`src/rtl/kinase_valve_sequencer_pkg.sv`:
```
`default_nettype none
// ============================================================================
// Module      : kinase_seq_pkg
// Description : Shared types and constants for the kinase valve sequencer:
//               FSM state encoding, control-line widths and the peristaltic
//               pump phase tables with their direction-aware index helpers.
// Ports       : none (package)
// Revision    : 1.0 - initial release
// ============================================================================
package kinase_seq_pkg;

    typedef enum logic [2:0] {
        ST_IDLE   = 3'd0,
        ST_SETTLE = 3'd1,
        ST_PUMP   = 3'd2,
        ST_HOLD   = 3'd3,
        ST_FLUSH  = 3'd4
    } state_e;

    localparam int CTRL_A_W = 13;
    localparam int CTRL_S_W = 4;
    localparam int PUMP_A_W = 3;
    localparam int PUMP_B_W = 2;

    // Forward phase order; reverse operation walks the same tables backwards.
    localparam logic [PUMP_A_W-1:0] PUMP_A_SEQ [0:5] =
        '{3'b100, 3'b110, 3'b010, 3'b011, 3'b001, 3'b101};
    localparam logic [PUMP_B_W-1:0] PUMP_B_SEQ [0:1] =
        '{2'b10, 2'b01};

    function automatic logic [2:0] pump_a_idx(input logic [2:0] phase, input logic dir);
        return dir ? (3'd5 - phase) : phase;
    endfunction

    // pump_b steps once per three pump_a phases.
    function automatic logic pump_b_idx(input logic [2:0] phase, input logic dir);
        return (phase >= 3'd3) ^ dir;
    endfunction

endpackage
`default_nettype wire

```
`src/rtl/kinase_pump_phase_gen.sv`:
```
`default_nettype none
// ============================================================================
// Module      : kinase_pump_phase_gen
// Description : Peristaltic pump phase generator. Divides the clock into
//               PHASE_DIV-long phases, walks the 6-phase pump_a and 2-phase
//               pump_b tables (optionally reversed) and flags the last clock
//               of every full pump cycle. Pattern outputs are registered.
// Ports       : clk, rst          - clock, async active-high reset
//               start_i           - load phase 0 and start running
//               stop_i            - stop and drive both pumps to zero
//               sel_i[1:0]        - bit0 enables pump_a, bit1 enables pump_b
//               dir_i             - 1 runs both tables in reverse order
//               pump_a_o/pump_b_o - registered pump patterns
//               cyc_done_o        - high on the final clock of a pump cycle
// Revision    : 1.0 - initial release
// ============================================================================
module kinase_pump_phase_gen
    import kinase_seq_pkg::*;
#(
    parameter int PHASE_DIV = 8
) (
    input  logic                clk,
    input  logic                rst,
    input  logic                start_i,
    input  logic                stop_i,
    input  logic [1:0]          sel_i,
    input  logic                dir_i,
    output logic [PUMP_A_W-1:0] pump_a_o,
    output logic [PUMP_B_W-1:0] pump_b_o,
    output logic                cyc_done_o
);

    localparam int              DIV_W    = (PHASE_DIV > 1) ? $clog2(PHASE_DIV) : 1;
    localparam logic [DIV_W-1:0] DIV_LAST = DIV_W'(PHASE_DIV - 1);

    logic                run_q;
    logic [DIV_W-1:0]    div_q;
    logic [2:0]          phase_q;
    logic [PUMP_A_W-1:0] pump_a_q;
    logic [PUMP_B_W-1:0] pump_b_q;

    logic                phase_end;
    logic [2:0]          phase_nxt;

    assign phase_end  = run_q && (div_q == DIV_LAST);
    assign phase_nxt  = (phase_q == 3'd5) ? 3'd0 : phase_q + 3'd1;
    assign cyc_done_o = phase_end && (phase_q == 3'd5);
    assign pump_a_o   = pump_a_q;
    assign pump_b_o   = pump_b_q;

    always_ff @(posedge clk or posedge rst) begin
        if (rst) begin
            run_q    <= 1'b0;
            div_q    <= '0;
            phase_q  <= 3'd0;
            pump_a_q <= '0;
            pump_b_q <= '0;
        end else if (stop_i) begin
            run_q    <= 1'b0;
            div_q    <= '0;
            phase_q  <= 3'd0;
            pump_a_q <= '0;
            pump_b_q <= '0;
        end else if (start_i) begin
            run_q    <= 1'b1;
            div_q    <= '0;
            phase_q  <= 3'd0;
            pump_a_q <= sel_i[0] ? PUMP_A_SEQ[pump_a_idx(3'd0, dir_i)] : '0;
            pump_b_q <= sel_i[1] ? PUMP_B_SEQ[pump_b_idx(3'd0, dir_i)] : '0;
        end else if (run_q) begin
            if (phase_end) begin
                div_q    <= '0;
                phase_q  <= phase_nxt;
                // Pattern is registered together with the phase so they never skew.
                pump_a_q <= sel_i[0] ? PUMP_A_SEQ[pump_a_idx(phase_nxt, dir_i)] : '0;
                pump_b_q <= sel_i[1] ? PUMP_B_SEQ[pump_b_idx(phase_nxt, dir_i)] : '0;
            end else begin
                div_q <= div_q + DIV_W'(1);
            end
        end
    end

endmodule
`default_nettype wire

```
`src/rtl/kinase_valve_sequencer.sv`:
```
`default_nettype none
// ============================================================================
// Module      : kinase_valve_sequencer
// Description : Step sequencer for the shared kinase_activity pneumatic lines.
//               Accepts one step descriptor per handshake, applies the static
//               valve pattern, settles, runs the selected pumps, holds, then
//               vents every line the step raised on its flush output.
// Ports       : clk, rst               - clock, async active-high reset
//               step_valid_i/ready_o   - descriptor handshake
//               step_ctrl_a_i/ctrl_s_i - static valve patterns
//               step_pump_sel_i        - pump enables {pump_b, pump_a}
//               step_pump_cycles_i     - full pump cycles to run
//               step_hold_i            - hold clocks after pumping
//               step_pump_dir_i        - reverse pump order (optional)
//               abort_i                - jump straight to flush
//               busy_o, done_o         - status
//               ctrl_*_o, pump_*_o     - valve drives
//               flush_*_o              - flush drives
// Options     : KINASE_SEQ_PUMP_REVERSE_EN adds step_pump_dir_i.
// Revision    : 1.0 - initial release
// ============================================================================
module kinase_valve_sequencer
    import kinase_seq_pkg::*;
#(
    parameter int PHASE_DIV     = 8,
    parameter int SETTLE_CYCLES = 4,
    parameter int FLUSH_CYCLES  = 6,
    parameter int CNT_W         = 16
) (
    input  logic                clk,
    input  logic                rst,
    input  logic                step_valid_i,
    output logic                step_ready_o,
    input  logic [CTRL_A_W-1:0] step_ctrl_a_i,
    input  logic [CTRL_S_W-1:0] step_ctrl_s_i,
    input  logic [1:0]          step_pump_sel_i,
    input  logic [CNT_W-1:0]    step_pump_cycles_i,
    input  logic [CNT_W-1:0]    step_hold_i,
    input  logic                abort_i,
`ifdef KINASE_SEQ_PUMP_REVERSE_EN
    input  logic                step_pump_dir_i,
`endif
    output logic                busy_o,
    output logic                done_o,
    output logic [CTRL_A_W-1:0] ctrl_a_o,
    output logic [CTRL_S_W-1:0] ctrl_s_o,
    output logic [PUMP_A_W-1:0] pump_a_o,
    output logic [PUMP_B_W-1:0] pump_b_o,
    output logic [CTRL_A_W-1:0] flush_ctrl_a_o,
    output logic [CTRL_S_W-1:0] flush_ctrl_s_o,
    output logic [PUMP_A_W-1:0] flush_pump_a_o,
    output logic [PUMP_B_W-1:0] flush_pump_b_o
);

    state_e              state_q, state_d;
    logic [CNT_W-1:0]    cnt_q, cnt_d;

    // Latched descriptor
    logic [CTRL_A_W-1:0] pat_a_q;
    logic [CTRL_S_W-1:0] pat_s_q;
    logic [1:0]          sel_q;
    logic [CNT_W-1:0]    cyc_q, hold_q;
    logic                dir_q, dir_in;

    // Registered outputs and sticky "raised during this step" masks
    logic [CTRL_A_W-1:0] ctrl_a_q, ctrl_a_d, fl_a_q, fl_a_d, stk_a_q, stk_a_d;
    logic [CTRL_S_W-1:0] ctrl_s_q, ctrl_s_d, fl_s_q, fl_s_d, stk_s_q, stk_s_d;
    logic [PUMP_A_W-1:0] fl_pa_q, fl_pa_d, stk_pa_q, stk_pa_d;
    logic [PUMP_B_W-1:0] fl_pb_q, fl_pb_d, stk_pb_q, stk_pb_d;
    logic                done_q, done_d, busy_q, busy_d;

    logic                accept, go_pump, cyc_done, pump_start, pump_stop;
    state_e              post_pump_state;
    logic [CNT_W-1:0]    post_pump_cnt;

`ifdef KINASE_SEQ_PUMP_REVERSE_EN
    assign dir_in = step_pump_dir_i;
`else
    assign dir_in = 1'b0;
`endif

    assign step_ready_o    = (state_q == ST_IDLE);
    assign accept          = step_valid_i && step_ready_o;
    assign go_pump         = (sel_q != 2'b00) && (cyc_q != '0);
    assign post_pump_state = (hold_q != '0) ? ST_HOLD : ST_FLUSH;
    assign post_pump_cnt   = (hold_q != '0) ? hold_q : CNT_W'(FLUSH_CYCLES);
    // Pumps start on the edge entering PUMP and clear on the edge leaving it,
    // so they drop in the same cycle the flush lines rise.
    assign pump_start      = (state_q != ST_PUMP) && (state_d == ST_PUMP);
    assign pump_stop       = (state_d != ST_PUMP);

    kinase_pump_phase_gen #(
        .PHASE_DIV (PHASE_DIV)
    ) u_phase_gen (
        .clk        (clk),
        .rst        (rst),
        .start_i    (pump_start),
        .stop_i     (pump_stop),
        .sel_i      (sel_q),
        .dir_i      (dir_q),
        .pump_a_o   (pump_a_o),
        .pump_b_o   (pump_b_o),
        .cyc_done_o (cyc_done)
    );

    // State and datapath registers
    always_ff @(posedge clk or posedge rst) begin
        if (rst) begin
            state_q  <= ST_IDLE;
            cnt_q    <= '0;
            pat_a_q  <= '0;
            pat_s_q  <= '0;
            sel_q    <= 2'b00;
            cyc_q    <= '0;
            hold_q   <= '0;
            dir_q    <= 1'b0;
            ctrl_a_q <= '0;
            ctrl_s_q <= '0;
            fl_a_q   <= '0;
            fl_s_q   <= '0;
            fl_pa_q  <= '0;
            fl_pb_q  <= '0;
            stk_a_q  <= '0;
            stk_s_q  <= '0;
            stk_pa_q <= '0;
            stk_pb_q <= '0;
            done_q   <= 1'b0;
            busy_q   <= 1'b0;
        end else begin
            state_q  <= state_d;
            cnt_q    <= cnt_d;
            if (accept) begin
                pat_a_q <= step_ctrl_a_i;
                pat_s_q <= step_ctrl_s_i;
                sel_q   <= step_pump_sel_i;
                cyc_q   <= step_pump_cycles_i;
                hold_q  <= step_hold_i;
                dir_q   <= dir_in;
            end
            ctrl_a_q <= ctrl_a_d;
            ctrl_s_q <= ctrl_s_d;
            fl_a_q   <= fl_a_d;
            fl_s_q   <= fl_s_d;
            fl_pa_q  <= fl_pa_d;
            fl_pb_q  <= fl_pb_d;
            stk_a_q  <= stk_a_d;
            stk_s_q  <= stk_s_d;
            stk_pa_q <= stk_pa_d;
            stk_pb_q <= stk_pb_d;
            done_q   <= done_d;
            busy_q   <= busy_d;
        end
    end

    // Next-state logic. Counters count down to 1 and never wrap.
    always_comb begin
        state_d = state_q;
        cnt_d   = cnt_q;
        unique case (state_q)
            ST_IDLE: begin
                if (accept) begin
                    state_d = ST_SETTLE;
                    cnt_d   = CNT_W'(SETTLE_CYCLES);
                end
            end
            ST_SETTLE: begin
                if (abort_i) begin
                    state_d = ST_FLUSH;
                    cnt_d   = CNT_W'(FLUSH_CYCLES);
                end else if (cnt_q <= CNT_W'(1)) begin
                    if (go_pump) begin
                        state_d = ST_PUMP;
                        cnt_d   = cyc_q;
                    end else begin
                        state_d = post_pump_state;
                        cnt_d   = post_pump_cnt;
                    end
                end else begin
                    cnt_d = cnt_q - CNT_W'(1);
                end
            end
            ST_PUMP: begin
                if (abort_i) begin
                    state_d = ST_FLUSH;
                    cnt_d   = CNT_W'(FLUSH_CYCLES);
                end else if (cyc_done) begin
                    if (cnt_q <= CNT_W'(1)) begin
                        state_d = post_pump_state;
                        cnt_d   = post_pump_cnt;
                    end else begin
                        cnt_d = cnt_q - CNT_W'(1);
                    end
                end
            end
            ST_HOLD: begin
                if (abort_i || (cnt_q <= CNT_W'(1))) begin
                    state_d = ST_FLUSH;
                    cnt_d   = CNT_W'(FLUSH_CYCLES);
                end else begin
                    cnt_d = cnt_q - CNT_W'(1);
                end
            end
            ST_FLUSH: begin
                // cnt reaches 0 on the done cycle; the FSM leaves one cycle later
                // so step_ready rises only after done.
                if (cnt_q != '0) begin
                    cnt_d = cnt_q - CNT_W'(1);
                end else begin
                    state_d = ST_IDLE;
                end
            end
            default: begin
                state_d = ST_IDLE;
                cnt_d   = '0;
            end
        endcase
    end

    // Output next-values
    always_comb begin
        ctrl_a_d = ctrl_a_q;
        ctrl_s_d = ctrl_s_q;
        fl_a_d   = fl_a_q;
        fl_s_d   = fl_s_q;
        fl_pa_d  = fl_pa_q;
        fl_pb_d  = fl_pb_q;
        done_d   = 1'b0;
        busy_d   = (state_d != ST_IDLE);
        stk_a_d  = stk_a_q  | ctrl_a_q;
        stk_s_d  = stk_s_q  | ctrl_s_q;
        stk_pa_d = stk_pa_q | pump_a_o;
        stk_pb_d = stk_pb_q | pump_b_o;

        if (accept) begin
            ctrl_a_d = step_ctrl_a_i;
            ctrl_s_d = step_ctrl_s_i;
            stk_a_d  = '0;
            stk_s_d  = '0;
            stk_pa_d = '0;
            stk_pb_d = '0;
        end

        if ((state_q != ST_FLUSH) && (state_d == ST_FLUSH)) begin
            ctrl_a_d = '0;
            ctrl_s_d = '0;
            fl_a_d   = stk_a_d;
            fl_s_d   = stk_s_d;
            fl_pa_d  = stk_pa_d;
            fl_pb_d  = stk_pb_d;
        end

        if ((state_q == ST_FLUSH) && (cnt_q == CNT_W'(1))) begin
            fl_a_d  = '0;
            fl_s_d  = '0;
            fl_pa_d = '0;
            fl_pb_d = '0;
            done_d  = 1'b1;
        end
    end

    assign busy_o         = busy_q;
    assign done_o         = done_q;
    assign ctrl_a_o       = ctrl_a_q;
    assign ctrl_s_o       = ctrl_s_q;
    assign flush_ctrl_a_o = fl_a_q;
    assign flush_ctrl_s_o = fl_s_q;
    assign flush_pump_a_o = fl_pa_q;
    assign flush_pump_b_o = fl_pb_q;

endmodule
`default_nettype wire

```
`config.mk`:
```
export PLATFORM = asap7
export DESIGN_NAME = kinase_valve_sequencer
export DESIGN_NICKNAME = d
export VERILOG_FILES = /design/src/rtl/kinase_valve_sequencer_pkg.sv /design/src/rtl/kinase_pump_phase_gen.sv /design/src/rtl/kinase_valve_sequencer.sv
export SDC_FILE = /design/constraint.sdc
export NUM_CORES = 1
export LEC_CHECK = 0
export ABC_AREA = 1
export BUFFER_PORTS_ARGS = -buffer_cell BUFx2_ASAP7_75t_R
export CAP_MARGIN = 10
export CORE_MARGIN = 1.5
export CORE_UTILIZATION = 58
export CORNER = TC
export DETAILED_ROUTE_END_ITERATION = 12
export PLACE_DENSITY_LB_ADDON = 0.12
export SYNTH_ARGS = -nofsm -noshare
export SYNTH_HDL_FRONTEND = slang
export SYNTH_SLANG_ARGS = --single-unit
```
`constraint.sdc`:
```
# times in ps, capacitances in fF
create_clock -name clk -period 980 [get_ports clk]
set_input_delay 294 -clock clk [delete_from_list [all_inputs] [get_ports clk]]
set_output_delay 294 -clock clk [all_outputs]
set_load 1 [all_outputs]
```
==> results of run 1 <==
final cells by class:
type / instances / share of cell area
clock buffer: 21 / 0.03252
clock inverter: 11 / 0.01438
inverter: 120 / 0.04289
multi-input combinational: 474 / 0.3864
sequential: 128 / 0.3922
tap: 98 / 0.02310
tie: 128 / 0.04525
timing repair buffer: 105 / 0.06328
logic make-up after synthesis:
logic type,after synthesis,synth area share
and+or+nand+nor,260,0.2368
AOI/OAI and AO/OA,208,0.2121
other,1,0.0004192
xor gates and xnor gates,6,0.009222
buffers and inverters,154,0.07643
DFF,128,0.4650
worst max-delay path by stage:
stage                             from         to  slack (ps)  cells after the start
after global routing      step_valid_i  hold_q[8]         300                      5
after CTS                 step_valid_i  hold_q[4]         328                      5
after floorplan                    rst     busy_o         341                      1
after global placement    step_valid_i   cyc_q[6]         250                      5
final                     step_valid_i  hold_q[0]         315                      5
after detailed placement  step_valid_i  hold_q[4]         246                      5
power breakdown:
| group | leakage, nW | internal [W] | switching, W |
|---|---|---|---|
| clock | 7.38 | 0.0000910 | 0.0000714 |
| combinational | 54.1 | 0.000146 | 0.000200 |
| sequential | 20.8 | 0.000225 | 0.0000532 |
placed cells by master (no fill, tap or decap), drive strengths merged:
cell         n
OA21        31
AND4         3
XNOR2        1
OA211        3
AOI211       1
DFFASRHQN  128
NOR2        45
BUF        126
AND2        21
TIEHI      128
OR3         10
NAND2       95
AO22         5
NOR3         3
NAND3       12
AOI22        7
AND3        71
XOR2         5
AO32         5
AOI21       51
INV        128
AO21        69
CKINVDC      3
OAI21       36
flip-flops by register name, indices dropped and copies added (netlist names):
register,cells
stk_pa_q,3
busy_o,1
stk_pb_q,2
flush_pump_a_o,3
u_phase_gen.pump_b_o,2
stk_a_q,13
state_q,3
u_phase_gen.run_q,1
done_o,1
sel_q,2
u_phase_gen.div_q,3
stk_s_q,4
flush_ctrl_a_o,13
u_phase_gen.phase_q,3
hold_q,16
cyc_q,16
cnt_q,16
u_phase_gen.pump_a_o,3
flush_pump_b_o,2
ctrl_s_o,4
flush_ctrl_s_o,4
ctrl_a_o,13
per-stage QoR:
stage / instances / utilization / power [W]
floorplan: 884 / - / 0.0005705
global placement: 1052 / 0.6644 / 0.0006210
detailed placement: 1053 / 0.6656 / 0.0006261
CTS: 1085 / 0.6983 / 0.0007882
global route: 1085 / 0.6983 / 0.0008149
finish: 1085 / 0.6983 / 0.0007865
worst reg2reg max path: stages (launching register included):
cell,delay (ps)
DFFASRHQNx1,78
AND3x1,33
BUFx3,54
AND2x2,125
INVx1,133
BUFx3,80
AO21x1,35
routing by layer:
| layer | GRT usage | up-vias | part of all wire |
|---|---|---|---|
| M6 | 0 | 0 | 0 |
| M2 | 0.2221 | 4082 | 0.37 |
| M1 | - | 2768 | - |
| M5 | 0.02817 | 0 | 0.038 |
| M4 | 0.02515 | 79 | 0.099 |
| M7 | 0 | - | 0 |
| M3 | 0.1913 | 465 | 0.49 |
==> PnR_summary.wiki, run 1 <==
{| class="wikitable"
! Metric !! Value
|-
| Clock transition time at the flip-flop clock pins of the worst setup and hold paths || between 15 and 20 ps
|-
| Floorplan Core Area || between 150 and 200 um2
|-
| Smallest setup slack after layout || approximately 310 ps
|-
| Maximum achievable frequency || ~1500 MHz
|-
| Drt pass-1 iters || 4
|-
| FILL cells || 961
|-
| Hpwl dp || around 1500 um
|-
| Setup total negative slack || 0 ps
|-
| Delay of the slowest cell on the worst path || between 100 and 150 ps
|-
| Proportion of synthesized chip area in sequential cells || 0.4650
|-
| Total M4 wirelength after detailed routing || slightly above 200 um
|-
| Clk root buf || BUFx4
|-
| # clock sinks || roughly 130
|-
| Crit path max fanout || 52
|-
| Hold Violations, Final || 0
|-
| Number of violations reported at the end of detailed-routing iteration 0 || 147
|-
| R2R Path Start || state_q[2]
|-
| Global-route wire length before repair || roughly 3300 um
|-
| CP bufs+invs || 3
|-
| Number of buffers inserted by post-CTS setup repair || 0
|-
| Category of cells accounting for the largest share of critical-path delay || buffers and inverters
|-
| Launch instance of the worst min-delay path || flush_ctrl_s_o[1]
|-
| Pwr Density || between 6000 and 7000 nW/um2
|-
| Final clock period utilization by the worst path || 0.6787
|-
| Static leakage power || around 80 nW
|-
| Post-route antenna net violation count || 0
|-
| M2 Routed Length || ~770 um
|-
| Number of cells traversed by the worst hold path || 1
|-
| Data required time of the worst path || between 1000 and 1500 ps
|-
| Via count of the routed design || roughly 7400
|-
| Area of all placed cells without fillers || about 120 um2
|-
| Critical path capture point type || register
|-
| Largest net degree at the start of global routing || 85
|-
| Signed area change from the synthesized netlist to the final layout || 18.57%
|-
| Detail-routed via count per cell || 6.815
|-
| Count of input and output buffers || a little over 100
|-
| Top cell types by occurrence after synthesis || 128 x DFFASRHQNx1, 118 x INVx1, 89 x NAND2x1
|-
| # nets final || about 1000
|-
| Run status || finished, final reports clean
|-
| Via count of the first global-routing pass || roughly 6600
|-
| Final GP Congestion || between 0.5 and 0.6
|-
| Setup skew after layout || around 6.3 ps
|-
| Critical path startpoint category || input pin
|-
| Max Root-Sink Buffers || 2
|-
| Min-Delay Endpoint || flush_ctrl_s_o[1]
|-
| Area share of the largest cell type after synthesis || 0.4650
|-
| Die Height || about 16 um
|-
| Worst Path Class, Setup || input pin to register
|-
| Prevailing post-synth register cell || DFFASRHQNx1
|-
| Routed length on M3 || 1029 um
|-
| Wirelength per Cell || between 1.5 and 2 um
|-
| CP arrival || between 700 and 800 ps
|-
| Dpl ws || ~250 ps
|-
| H-tree levels || 4
|-
| Count of pins on the block boundary || roughly 100
|-
| Critical path cell sequence || BUFx2 -> AND2x2 -> INVx1 -> BUFx3 -> AO21x1
|-
| Flip-flop and latch area || slightly below 50 um2
|-
| Minimum hold slack || 55.84 ps
|-
| Average size of a mapped cell || approximately 0.14 um2
|-
| Gr ovfl total || 0
|-
| Max cap viols || 0
|-
| Minimum setup slack among reg-to-reg paths || around 440 ps
|-
| Final min period || between 600 and 700 ps
|-
| Worst-case reg-to-reg path depth || 6
|-
| Total area of multi-input combinational cells || ~48 um2
|-
| Post-route DRC violation count || 0
|-
| Number of endpoints failing setup at the final stage || 0
|-
| Relative max-transition margin || 0.1749
|-
| Placement Cell Area || 117.9 um2
|-
| Wire length reported by the detailed router || roughly 2100 um
|-
| Total number of yosys warnings || 1
|-
| Horiz. Die Dim || 16.41 um
|-
| Unique cell type count in the Yosys netlist || 28
|-
| Layout cell share with drive strength beyond 1 || 0.2168
|-
| Cts hold-fix bufs || 0
|-
| Largest cells by area after synthesis || DFFASRHQNx1 46%, NAND2x1 7.5%, AND3x1 6.0%, AO21x1 5.8%, AOI21x1 5.7%
|-
| Tightest Hold Check Type || register to register
|-
| Count of instances resized after the clock tree is built || 0
|-
| Total GRT Usage || 0.09540
|-
| Core Rows || 49
|-
| Clock buffers created by TritonCTS || 17
|-
| Peak supply drop || roughly 2.2 mV
|-
| Number of antenna cells inserted || 0
|-
| TritonCTS clock tree || built
|-
| Synth area leader || DFFASRHQNx1
|-
| Cell area after synthesis || between 100 and 150 um2
|-
| Initial standard-cell utilization of the core || 0.5890
|-
| Worst slew pin tran || ~260 ps
|-
| CP max-delay cell || INVx1
|-
| Die Footprint || 269.4 um2
|-
| Clk Latency, worst-skew pair || ~84 ps
|-
| Dominant cell by count in the synthesized netlist || DFFASRHQNx1
|-
| Cells after Synth || 757
|-
| Max-slew violation count || 0
|-
| Number of register bits inferred by synthesis || 128
|-
| FFs w/ async S/R, synth || 1.000
|-
| Unrepaired setup endpoints after global routing || no
|-
| Worst flop-to-flop path endpoint || hold_q[0]
|}
Power figures use the tool's default switching activity.
==> run 2, diff against run 1 <==
- CORE_UTILIZATION: 58 -> 53
- clock period: 980 -> 601 ps (I/O delays scaled with it)
==> PnR_summary.wiki, run 2 (same netlist as run 1, synthesis figures left out) <==
{| class="wikitable"
! Metric !! Value
|-
| Crit path max fanout || 19 (was 52)
|-
| Die Height || 17.03 um (was 16.41 um)
|-
| Post-route DRC violation count || 0 (unchanged)
|-
| Max-slew violation count || 0 (unchanged)
|-
| Final min period || a little under 500 ps
|-
| Via count of the routed design || 7370 (was 7394)
|-
| Dpl ws || 143.1 ps (was 245.9 ps)
|-
| Static leakage power || 82.43 nW (was 82.22 nW)
|-
| Number of violations reported at the end of detailed-routing iteration 0 || 145 (was 147)
|-
| Top Registers || cnt_q x16, cyc_q x16, hold_q x16 (unchanged)
|-
| M2 Routed Length || 803 um (was 774 um)
|-
| Most frequent cells in the layout || 128 x DFFASRHQNx1, 128 x TIEHIx1, 117 x INVx1 (unchanged)
|-
| Detail-routed via count per cell || 6.718 (was 6.815)
|-
| Number of buffers inserted by post-CTS setup repair || 0 (unchanged)
|-
| Setup total negative slack || 0 ps (unchanged)
|-
| Relative max-transition margin || 0.4602 (was 0.1749)
|-
| Worst-case reg-to-reg path depth || 12 (was 6)
|-
| Minimum hold slack || 55.33 ps (was 55.84 ps)
|-
| Switch Pwr || 0.0005357 W (was 0.0003250 W)
|-
| Data required time of the worst path || 421 ps (was 1038 ps)
|-
| CP arrival || 314 ps (was 724 ps)
|-
| Fraction of power consumed by the clock network || 0.195 (was 0.206)
|-
| Final GP Congestion || 0.6045 (was 0.5766)
|-
| Critical path capture point type || output pin (was register)
|-
| Horiz. Die Dim || 17.03 um (was 16.41 um)
|-
| H-tree levels || 4 (unchanged)
|-
| # clock sinks || 128 (unchanged)
|-
| Worst setup path end || step_ready_o (was hold_q[0])
|-
| Peak supply drop || 3.493 mV (was 2.183 mV)
|-
| Worst Path Class, Setup || register to output pin (was input pin to register)
|-
| Drt pass-1 iters || 4 (unchanged)
|-
| Worst slew pin tran || 172.7 ps (was 264.0 ps)
|-
| Floorplan Core Area || 192.6 um2 (was 177.2 um2)
|-
| Pwr Density || 10270 nW/um2 (was 6357 nW/um2)
|-
| Wire length reported by the detailed router || 2187 um (was 2092 um)
|-
| CP max-delay cell || AND3x1 (was INVx1)
|-
| Smallest setup slack after layout || 106.8 ps (was 314.9 ps)
|-
| Largest net degree at the start of global routing || 51 (was 85)
|-
| Clk root buf || BUFx4 (unchanged)
|-
| Worst flop-to-flop path endpoint || flush_ctrl_a_o[3] (was hold_q[0])
|-
| Maximum achievable frequency || approximately 2000 MHz
|-
| Initial standard-cell utilization of the core || 0.5418 (was 0.5890)
|-
| Global-route wire length before repair || 3373 um (was 3285 um)
|-
| Hpwl dp || 1633 um (was 1539 um)
|-
| Clk Latency, worst-skew pair || 84 ps (about the same)
|-
| Cts hold-fix bufs || 0 (unchanged)
|-
| Max Root-Sink Buffers || 2 (unchanged)
|-
| FILL cells || 1050 (was 961)
|-
| Number of antenna cells inserted || 0 (unchanged)
|-
| TritonCTS clock tree || built (unchanged)
|-
| R2R Path Start || cnt_q[0] (was state_q[2])
|-
| Run status || finished, final reports clean (unchanged)
|-
| Total GRT Usage || 0.09234 (was 0.09540)
|-
| Gr ovfl total || 0 (unchanged)
|-
| Share of total power in combinational logic || 0.449 (was 0.440)
|-
| Tightest Hold Check Type || register to register (unchanged)
|-
| Hold Violations, Final || 0 (unchanged)
|-
| Final clock period utilization by the worst path || 0.8223
|-
| Delay of the slowest cell on the worst path || 103 ps (was 138 ps)
|-
| Critical path startpoint category || register (was input pin)
|-
| Unrepaired setup endpoints after global routing || no (unchanged)
|-
| Setup skew after layout || 5.809 ps (was 6.294 ps)
|-
| Launch instance of the worst min-delay path || stk_a_q[2] (was flush_ctrl_s_o[1])
|-
| Sequential share of power || 0.356 (was 0.353)
|-
| Clock buffers created by TritonCTS || 17 (unchanged)
|-
| Routed length on M3 || 1102 um (was 1029 um)
|-
| Max cap viols || 0 (unchanged)
|-
| Die Footprint || 290.1 um2 (was 269.4 um2)
|-
| Count of pins on the block boundary || 102 (unchanged)
|-
| Clock transition time at the flip-flop clock pins of the worst setup and hold paths || 16 ps (about the same)
|-
| Internal power contribution || 0.0007371 W (was 0.0004614 W)
|-
| Number of endpoints failing setup at the final stage || 0 (unchanged)
|-
| Number of cells traversed by the worst hold path || 1 (unchanged)
|-
| Minimum setup slack among reg-to-reg paths || 153 ps (was 435 ps)
|-
| Signed area change from the synthesized netlist to the final layout || 18.75% (was 18.57%)
|-
| Via count of the first global-routing pass || 6558 (was 6639)
|-
| Total M4 wirelength after detailed routing || 209 um (was 207 um)
|-
| Count of input and output buffers || 101 (unchanged)
|-
| Count of instances resized after the clock tree is built || 0 (unchanged)
|-
| Launch point of the critical path || state_q[2] (was step_valid_i)
|-
| # nets final || 1037 (was 1029)
|-
| Layout cell share with drive strength beyond 1 || 0.2231 (was 0.2168)
|-
| Post-route antenna net violation count || 0 (unchanged)
|-
| Critical path cell sequence || AND3x1 -> BUFx2 (was BUFx2 -> AND2x2 -> INVx1 -> BUFx3 -> AO21x1)
|-
| Core Rows || 51 (was 49)
|-
| Wirelength per Cell || 1.994 um (was 1.928 um)
|-
| Sw frac || 0.4208 (was 0.4132)
|}
-- run 2: cell count changes in the layout (fill, tap and decap cells not counted), sizes merged --
cell / before / now
INV: 128 / 131
BUF: 126 / 132
CKINVDC: 3 / 2
-- run 2: layout make-up --
| class | instances | area (um2) | share of cell area |
|---|---|---|---|
| sequential | 128 | 48.52 | 0.3916 |
| multi-input combinational | 474 | 47.81 | 0.3858 |
| timing repair buffer | 113 | 8.471 | 0.06836 |
| tie | 128 | 5.599 | 0.04518 |
| inverter | 120 | 5.307 | 0.04283 |
| clock buffer | 19 | 3.514 | 0.02836 |
| tap | 102 | 2.974 | 0.02400 |
| clock inverter | 13 | 1.720 | 0.01388 |
-- run 2: worst min path at each step --
stage,endpoint,slack (ps)
2_1_floorplan,stk_a_q[0],55
4_1_cts,stk_a_q[2],56
3_3_place_gp,stk_a_q[1],56
6_report,stk_a_q[2],55
5_1_grt,stk_a_q[12],58
3_5_place_dp,stk_a_q[2],56
-- run 2: power groups by stage --
stage | Sequential [W] | Clock [W] | Combinational (W)
6_report | 0.000453 | 0.000249 | 0.000571
3_5_place_dp | 0.000458 | 0 | 0.000571
3_3_place_gp | 0.000456 | 0 | 0.000567
2_1_floorplan | 0.000445 | 0 | 0.000485
5_1_grt | 0.000459 | 0.000259 | 0.000602
4_1_cts | 0.000453 | 0.000250 | 0.000573
-- run 2: stage by stage --
stage                     cells  cell area (um2)    util  power (W)
final                      1097            123.9  0.6434   0.001273
after global routing       1097            123.9  0.6434   0.001320
after CTS                  1097            123.9  0.6434   0.001276
after detailed placement   1065            118.7  0.6162   0.001029
after global placement     1065            118.7  0.6162   0.001024
after floorplan             884            109.9       -  0.0009303
-- run 2: critical path, delay by kind of cell (launching register included) --
kind | cells | cell delay (ps)
simple gates | 1 | 103
buf+inv | 1 | 45
flops | 1 | 80
-- run 2: metal layers --
layer	GRT usage	part of all wire	up-vias
M6	0	0	0
M5	0.02564	0.033	0
M2	0.2113	0.37	4067
M4	0.02416	0.096	68
M7	0	0	-
M1	-	-	2784
M3	0.1901	0.50	451
==> run 3, diff against run 2 <==
- ABC_AREA: 1 -> 0
- CORE_UTILIZATION: 53 -> 58
- clock period: 601 -> 500 ps (I/O delays scaled with it)
==> PnR_summary.wiki, run 3 <==
{| class="wikitable"
! Metric !! Value
|-
| Number of antenna cells inserted || 0 (unchanged)
|-
| Final clock period utilization by the worst path || 0.8665
|-
| Count of instances resized after the clock tree is built || 0 (unchanged)
|-
| Final GP Congestion || 0.5611 (was 0.6045)
|-
| Proportion of synthesized chip area in sequential cells || 0.5170 (was 0.4650)
|-
| Critical path startpoint category || register (unchanged)
|-
| Clock buffers created by TritonCTS || 17 (unchanged)
|-
| Via count of the routed design || 6605 (was 7370)
|-
| Worst slew pin tran || 280.7 ps (was 172.7 ps)
|-
| Prevailing post-synth register cell || DFFASRHQNx1 (unchanged)
|-
| Average size of a mapped cell || 0.1577 um2 (was 0.1378 um2)
|-
| Post-route DRC violation count || 0 (unchanged)
|-
| Routed length on M3 || 932 um (was 1102 um)
|-
| Unrepaired setup endpoints after global routing || no (unchanged)
|-
| Wirelength per Cell || 2.061 um (was 1.994 um)
|-
| Maximum achievable frequency || between 2000 and 2500 MHz
|-
| CP arrival || 283 ps (was 314 ps)
|-
| FFs w/ async S/R, synth || 1.000 (unchanged)
|-
| Max cap viols || 0 (unchanged)
|-
| Fraction of power consumed by the clock network || 0.186 (was 0.195)
|-
| Worst-case reg-to-reg path depth || 6 (was 12)
|-
| Switch Pwr || 0.0006020 W (was 0.0005357 W)
|-
| # nets final || 863 (was 1037)
|-
| H-tree levels || 4 (unchanged)
|-
| Flip-flop and latch area || 48.52 um2 (unchanged)
|-
| Synth area leader || DFFASRHQNx1 (unchanged)
|-
| Internal power contribution || 0.001012 W (was 0.0007371 W)
|-
| Pwr Density || 14410 nW/um2 (was 10270 nW/um2)
|-
| Number of cells traversed by the worst hold path || 1 (unchanged)
|-
| Max Root-Sink Buffers || 2 (unchanged)
|-
| Cts hold-fix bufs || 0 (unchanged)
|-
| FILL cells || 793 (was 1050)
|-
| Cell total after placement || 881 (was 1065)
|-
| Setup skew after layout || 5.519 ps (was 5.809 ps)
|-
| Crit path max fanout || 20 (was 19)
|-
| Die Height || 15.72 um (was 17.03 um)
|-
| Dpl ws || 91.95 ps (was 143.1 ps)
|-
| Tightest Hold Check Type || register to register (unchanged)
|-
| Dominant cell by count in the synthesized netlist || DFFASRHQNx1 (unchanged)
|-
| # clock sinks || 128 (unchanged)
|-
| Horiz. Die Dim || 15.72 um (was 17.03 um)
|-
| Via count of the first global-routing pass || 6162 (was 6558)
|-
| Number of register bits inferred by synthesis || 128 (unchanged)
|-
| Top cell types by occurrence after synthesis || 128 x DFFASRHQNx1, 65 x OA21x2, 64 x INVx1 (was 128 x DFFASRHQNx1, 118 x INVx1, 89 x NAND2x1)
|-
| Critical path capture point type || output pin (unchanged)
|-
| Count of pins on the block boundary || 102 (unchanged)
|-
| Smallest setup slack after layout || 66.73 ps (was 106.8 ps)
|-
| Total GRT Usage || 0.09386 (was 0.09234)
|-
| Post-route antenna net violation count || 0 (unchanged)
|-
| Delay of the slowest cell on the worst path || 88 ps (was 103 ps)
|-
| Hold Violations, Final || 0 (unchanged)
|-
| Most frequent cells in the layout || 128 x DFFASRHQNx1, 128 x TIEHIx1, 102 x BUFx2 (was 128 x DFFASRHQNx1, 128 x TIEHIx1, 117 x INVx1)
|-
| CP max-delay cell || DFFASRHQNx1 (was AND3x1)
|-
| Clock transition time at the flip-flop clock pins of the worst setup and hold paths || 14 ps (was 16 ps)
|-
| Post-route insts no fill || 909 (was 1097)
|-
| Cell area after synthesis || 93.85 um2 (was 104.3 um2)
|-
| Signed area change from the synthesized netlist to the final layout || 19.34% (was 18.75%)
|-
| Initial standard-cell utilization of the core || 0.5955 (was 0.5418)
|-
| Top Registers || cnt_q x16, cyc_q x16, hold_q x16 (unchanged)
|-
| Largest net degree at the start of global routing || 84 (was 51)
|-
| Sequential share of power || 0.371 (was 0.356)
|-
| Die Footprint || 247.1 um2 (was 290.1 um2)
|-
| Peak supply drop || 4.913 mV (was 3.493 mV)
|-
| Global-route wire length before repair || 3046 um (was 3373 um)
|-
| Layout cell share with drive strength beyond 1 || 0.3207 (was 0.2231)
|-
| Number of violations reported at the end of detailed-routing iteration 0 || 268 (was 145)
|-
| Final min period || about 430 ps
|-
| Setup total negative slack || 0 ps (unchanged)
|-
| Run status || finished, final reports clean (unchanged)
|-
| M2 Routed Length || 681 um (was 803 um)
|-
| Sw frac || 0.3729 (was 0.4208)
|-
| Area share of the largest cell type after synthesis || 0.5170 (was 0.4650)
|-
| Number of endpoints failing setup at the final stage || 0 (unchanged)
|-
| Relative max-transition margin || 0.1228 (was 0.4602)
|-
| Clk Latency, worst-skew pair || 84 ps (about the same)
|-
| Total M4 wirelength after detailed routing || 188 um (was 209 um)
|-
| Clk root buf || BUFx4 (unchanged)
|-
| Number of buffers inserted by post-CTS setup repair || 0 (unchanged)
|-
| Cells after Synth || 595 (was 757)
|-
| Largest cells by area after synthesis || DFFASRHQNx1 52%, OA21x2 7.1%, OAI21x1 4.3%, NAND2x1 4.2%, AOI21x1 3.9% (was DFFASRHQNx1 46%, NAND2x1 7.5%, AND3x1 6.0%, AO21x1 5.8%, AOI21x1 5.7%)
|-
| Total number of yosys warnings || 1 (unchanged)
|-
| Count of input and output buffers || 101 (unchanged)
|-
| Total area of multi-input combinational cells || 39.19 um2 (was 47.81 um2)
|-
| Critical path cell sequence || AND3x1 -> BUFx3 -> BUFx2 (was AND3x1 -> BUFx2)
|-
| Detail-routed via count per cell || 7.266 (was 6.718)
|-
| Core Rows || 46 (was 51)
|-
| Drt pass-1 iters || 4 (unchanged)
|-
| Share of total power in combinational logic || 0.442 (was 0.449)
|-
| Static leakage power || 74.24 nW (was 82.43 nW)
|-
| Max-slew violation count || 0 (unchanged)
|-
| Wire length reported by the detailed router || 1873 um (was 2187 um)
|-
| Data required time of the worst path || 350 ps (was 421 ps)
|-
| Unique cell type count in the Yosys netlist || 47 (was 28)
|-
| TritonCTS clock tree || built (unchanged)
|-
| Total power after layout || 0.001614 W (was 0.001273 W)
|-
| Gr ovfl total || 0 (unchanged)
|-
| Floorplan Core Area || 157.6 um2 (was 192.6 um2)
|-
| Hpwl dp || 1375 um (was 1633 um)
|-
| Worst Path Class, Setup || register to output pin (unchanged)
|}
==> run 3: cell count changes after synthesis, sizes merged, moves of 14 or more <==
cell	previous run	this run
OA21	31	65
OA211	3	18
AO21	69	36
AOI21	51	31
AND3	71	16
NOR2	45	10
NAND2	95	46
OAI22	0	14
INV	120	65
==> run 3: per-layer routing <==
layer,global-route usage,vias up,share of wire
M7,0,-,0
M6,0,0,0
M5,0.02979,0,0.038
M4,0.02496,72,0.10
M3,0.1896,473,0.50
M2,0.2156,3681,0.36
M1,-,2379,-
==> run 3: final timing paths <==
path	from	endpoint	slack (ps)
max	state_q[2]	step_ready_o	67
min in group asynchronous	rst	stk_a_q[10]	93
min reg2reg	stk_a_q[1]	stk_a_q[1]	55
min	stk_a_q[1]	stk_a_q[1]	55
max reg2reg	state_q[2]	sel_q[1]	91
max in group asynchronous	rst	flush_ctrl_s_o[2]	258
==> run 3: cell type report <==
type / count / area share
flip-flops and latches: 128 / 0.4332
inverters: 65 / 0.02590
multi-input cells: 360 / 0.3499
repair buffers: 108 / 0.07381
clock buffers: 24 / 0.04035
well taps: 92 / 0.02395
clock inverters: 4 / 0.002864
tie cells: 128 / 0.04999
==> run 3: critical path, delay by kind of cell, from the launching register on <==
kind	cells	cell delay, ps
flip-flops	1	88
buffers and inverters	2	69
AND/OR/NAND/NOR	1	40
==> run 3: through the flow <==
step	utilization	hold WS [ps]	instance area (um2)
after detailed placement	0.6799	55.52	107.2
after global placement	0.6799	54.27	107.2
after floorplan	-	53.22	99.41
after global routing	0.7106	56.32	112.0
after CTS	0.7106	55.20	112.0
final	0.7106	54.60	112.0
==> run 3: cells by family after synthesis <==
kind of cell	count (synthesis)	synth area share
adders and majority gates	1	0.001398
DFF	128	0.5170
and+or+nand+nor	134	0.1426
AOI/OAI and AO/OA	223	0.2702
buffers and inverters	106	0.06494
xor gates and xnor gates	2	0.003418
other	1	0.0004661
==> run 3: power by group through the flow <==
| stage | sequential [W] | combinational (W) | clock (W) |
|---|---|---|---|
| floorplan | 0.000581 | 0.000618 | 0 |
| global placement | 0.000602 | 0.000699 | 0 |
| detailed placement | 0.000605 | 0.000709 | 0 |
| CTS | 0.000600 | 0.000712 | 0.000303 |
| global route | 0.000608 | 0.000748 | 0.000313 |
| finish | 0.000600 | 0.000714 | 0.000301 |
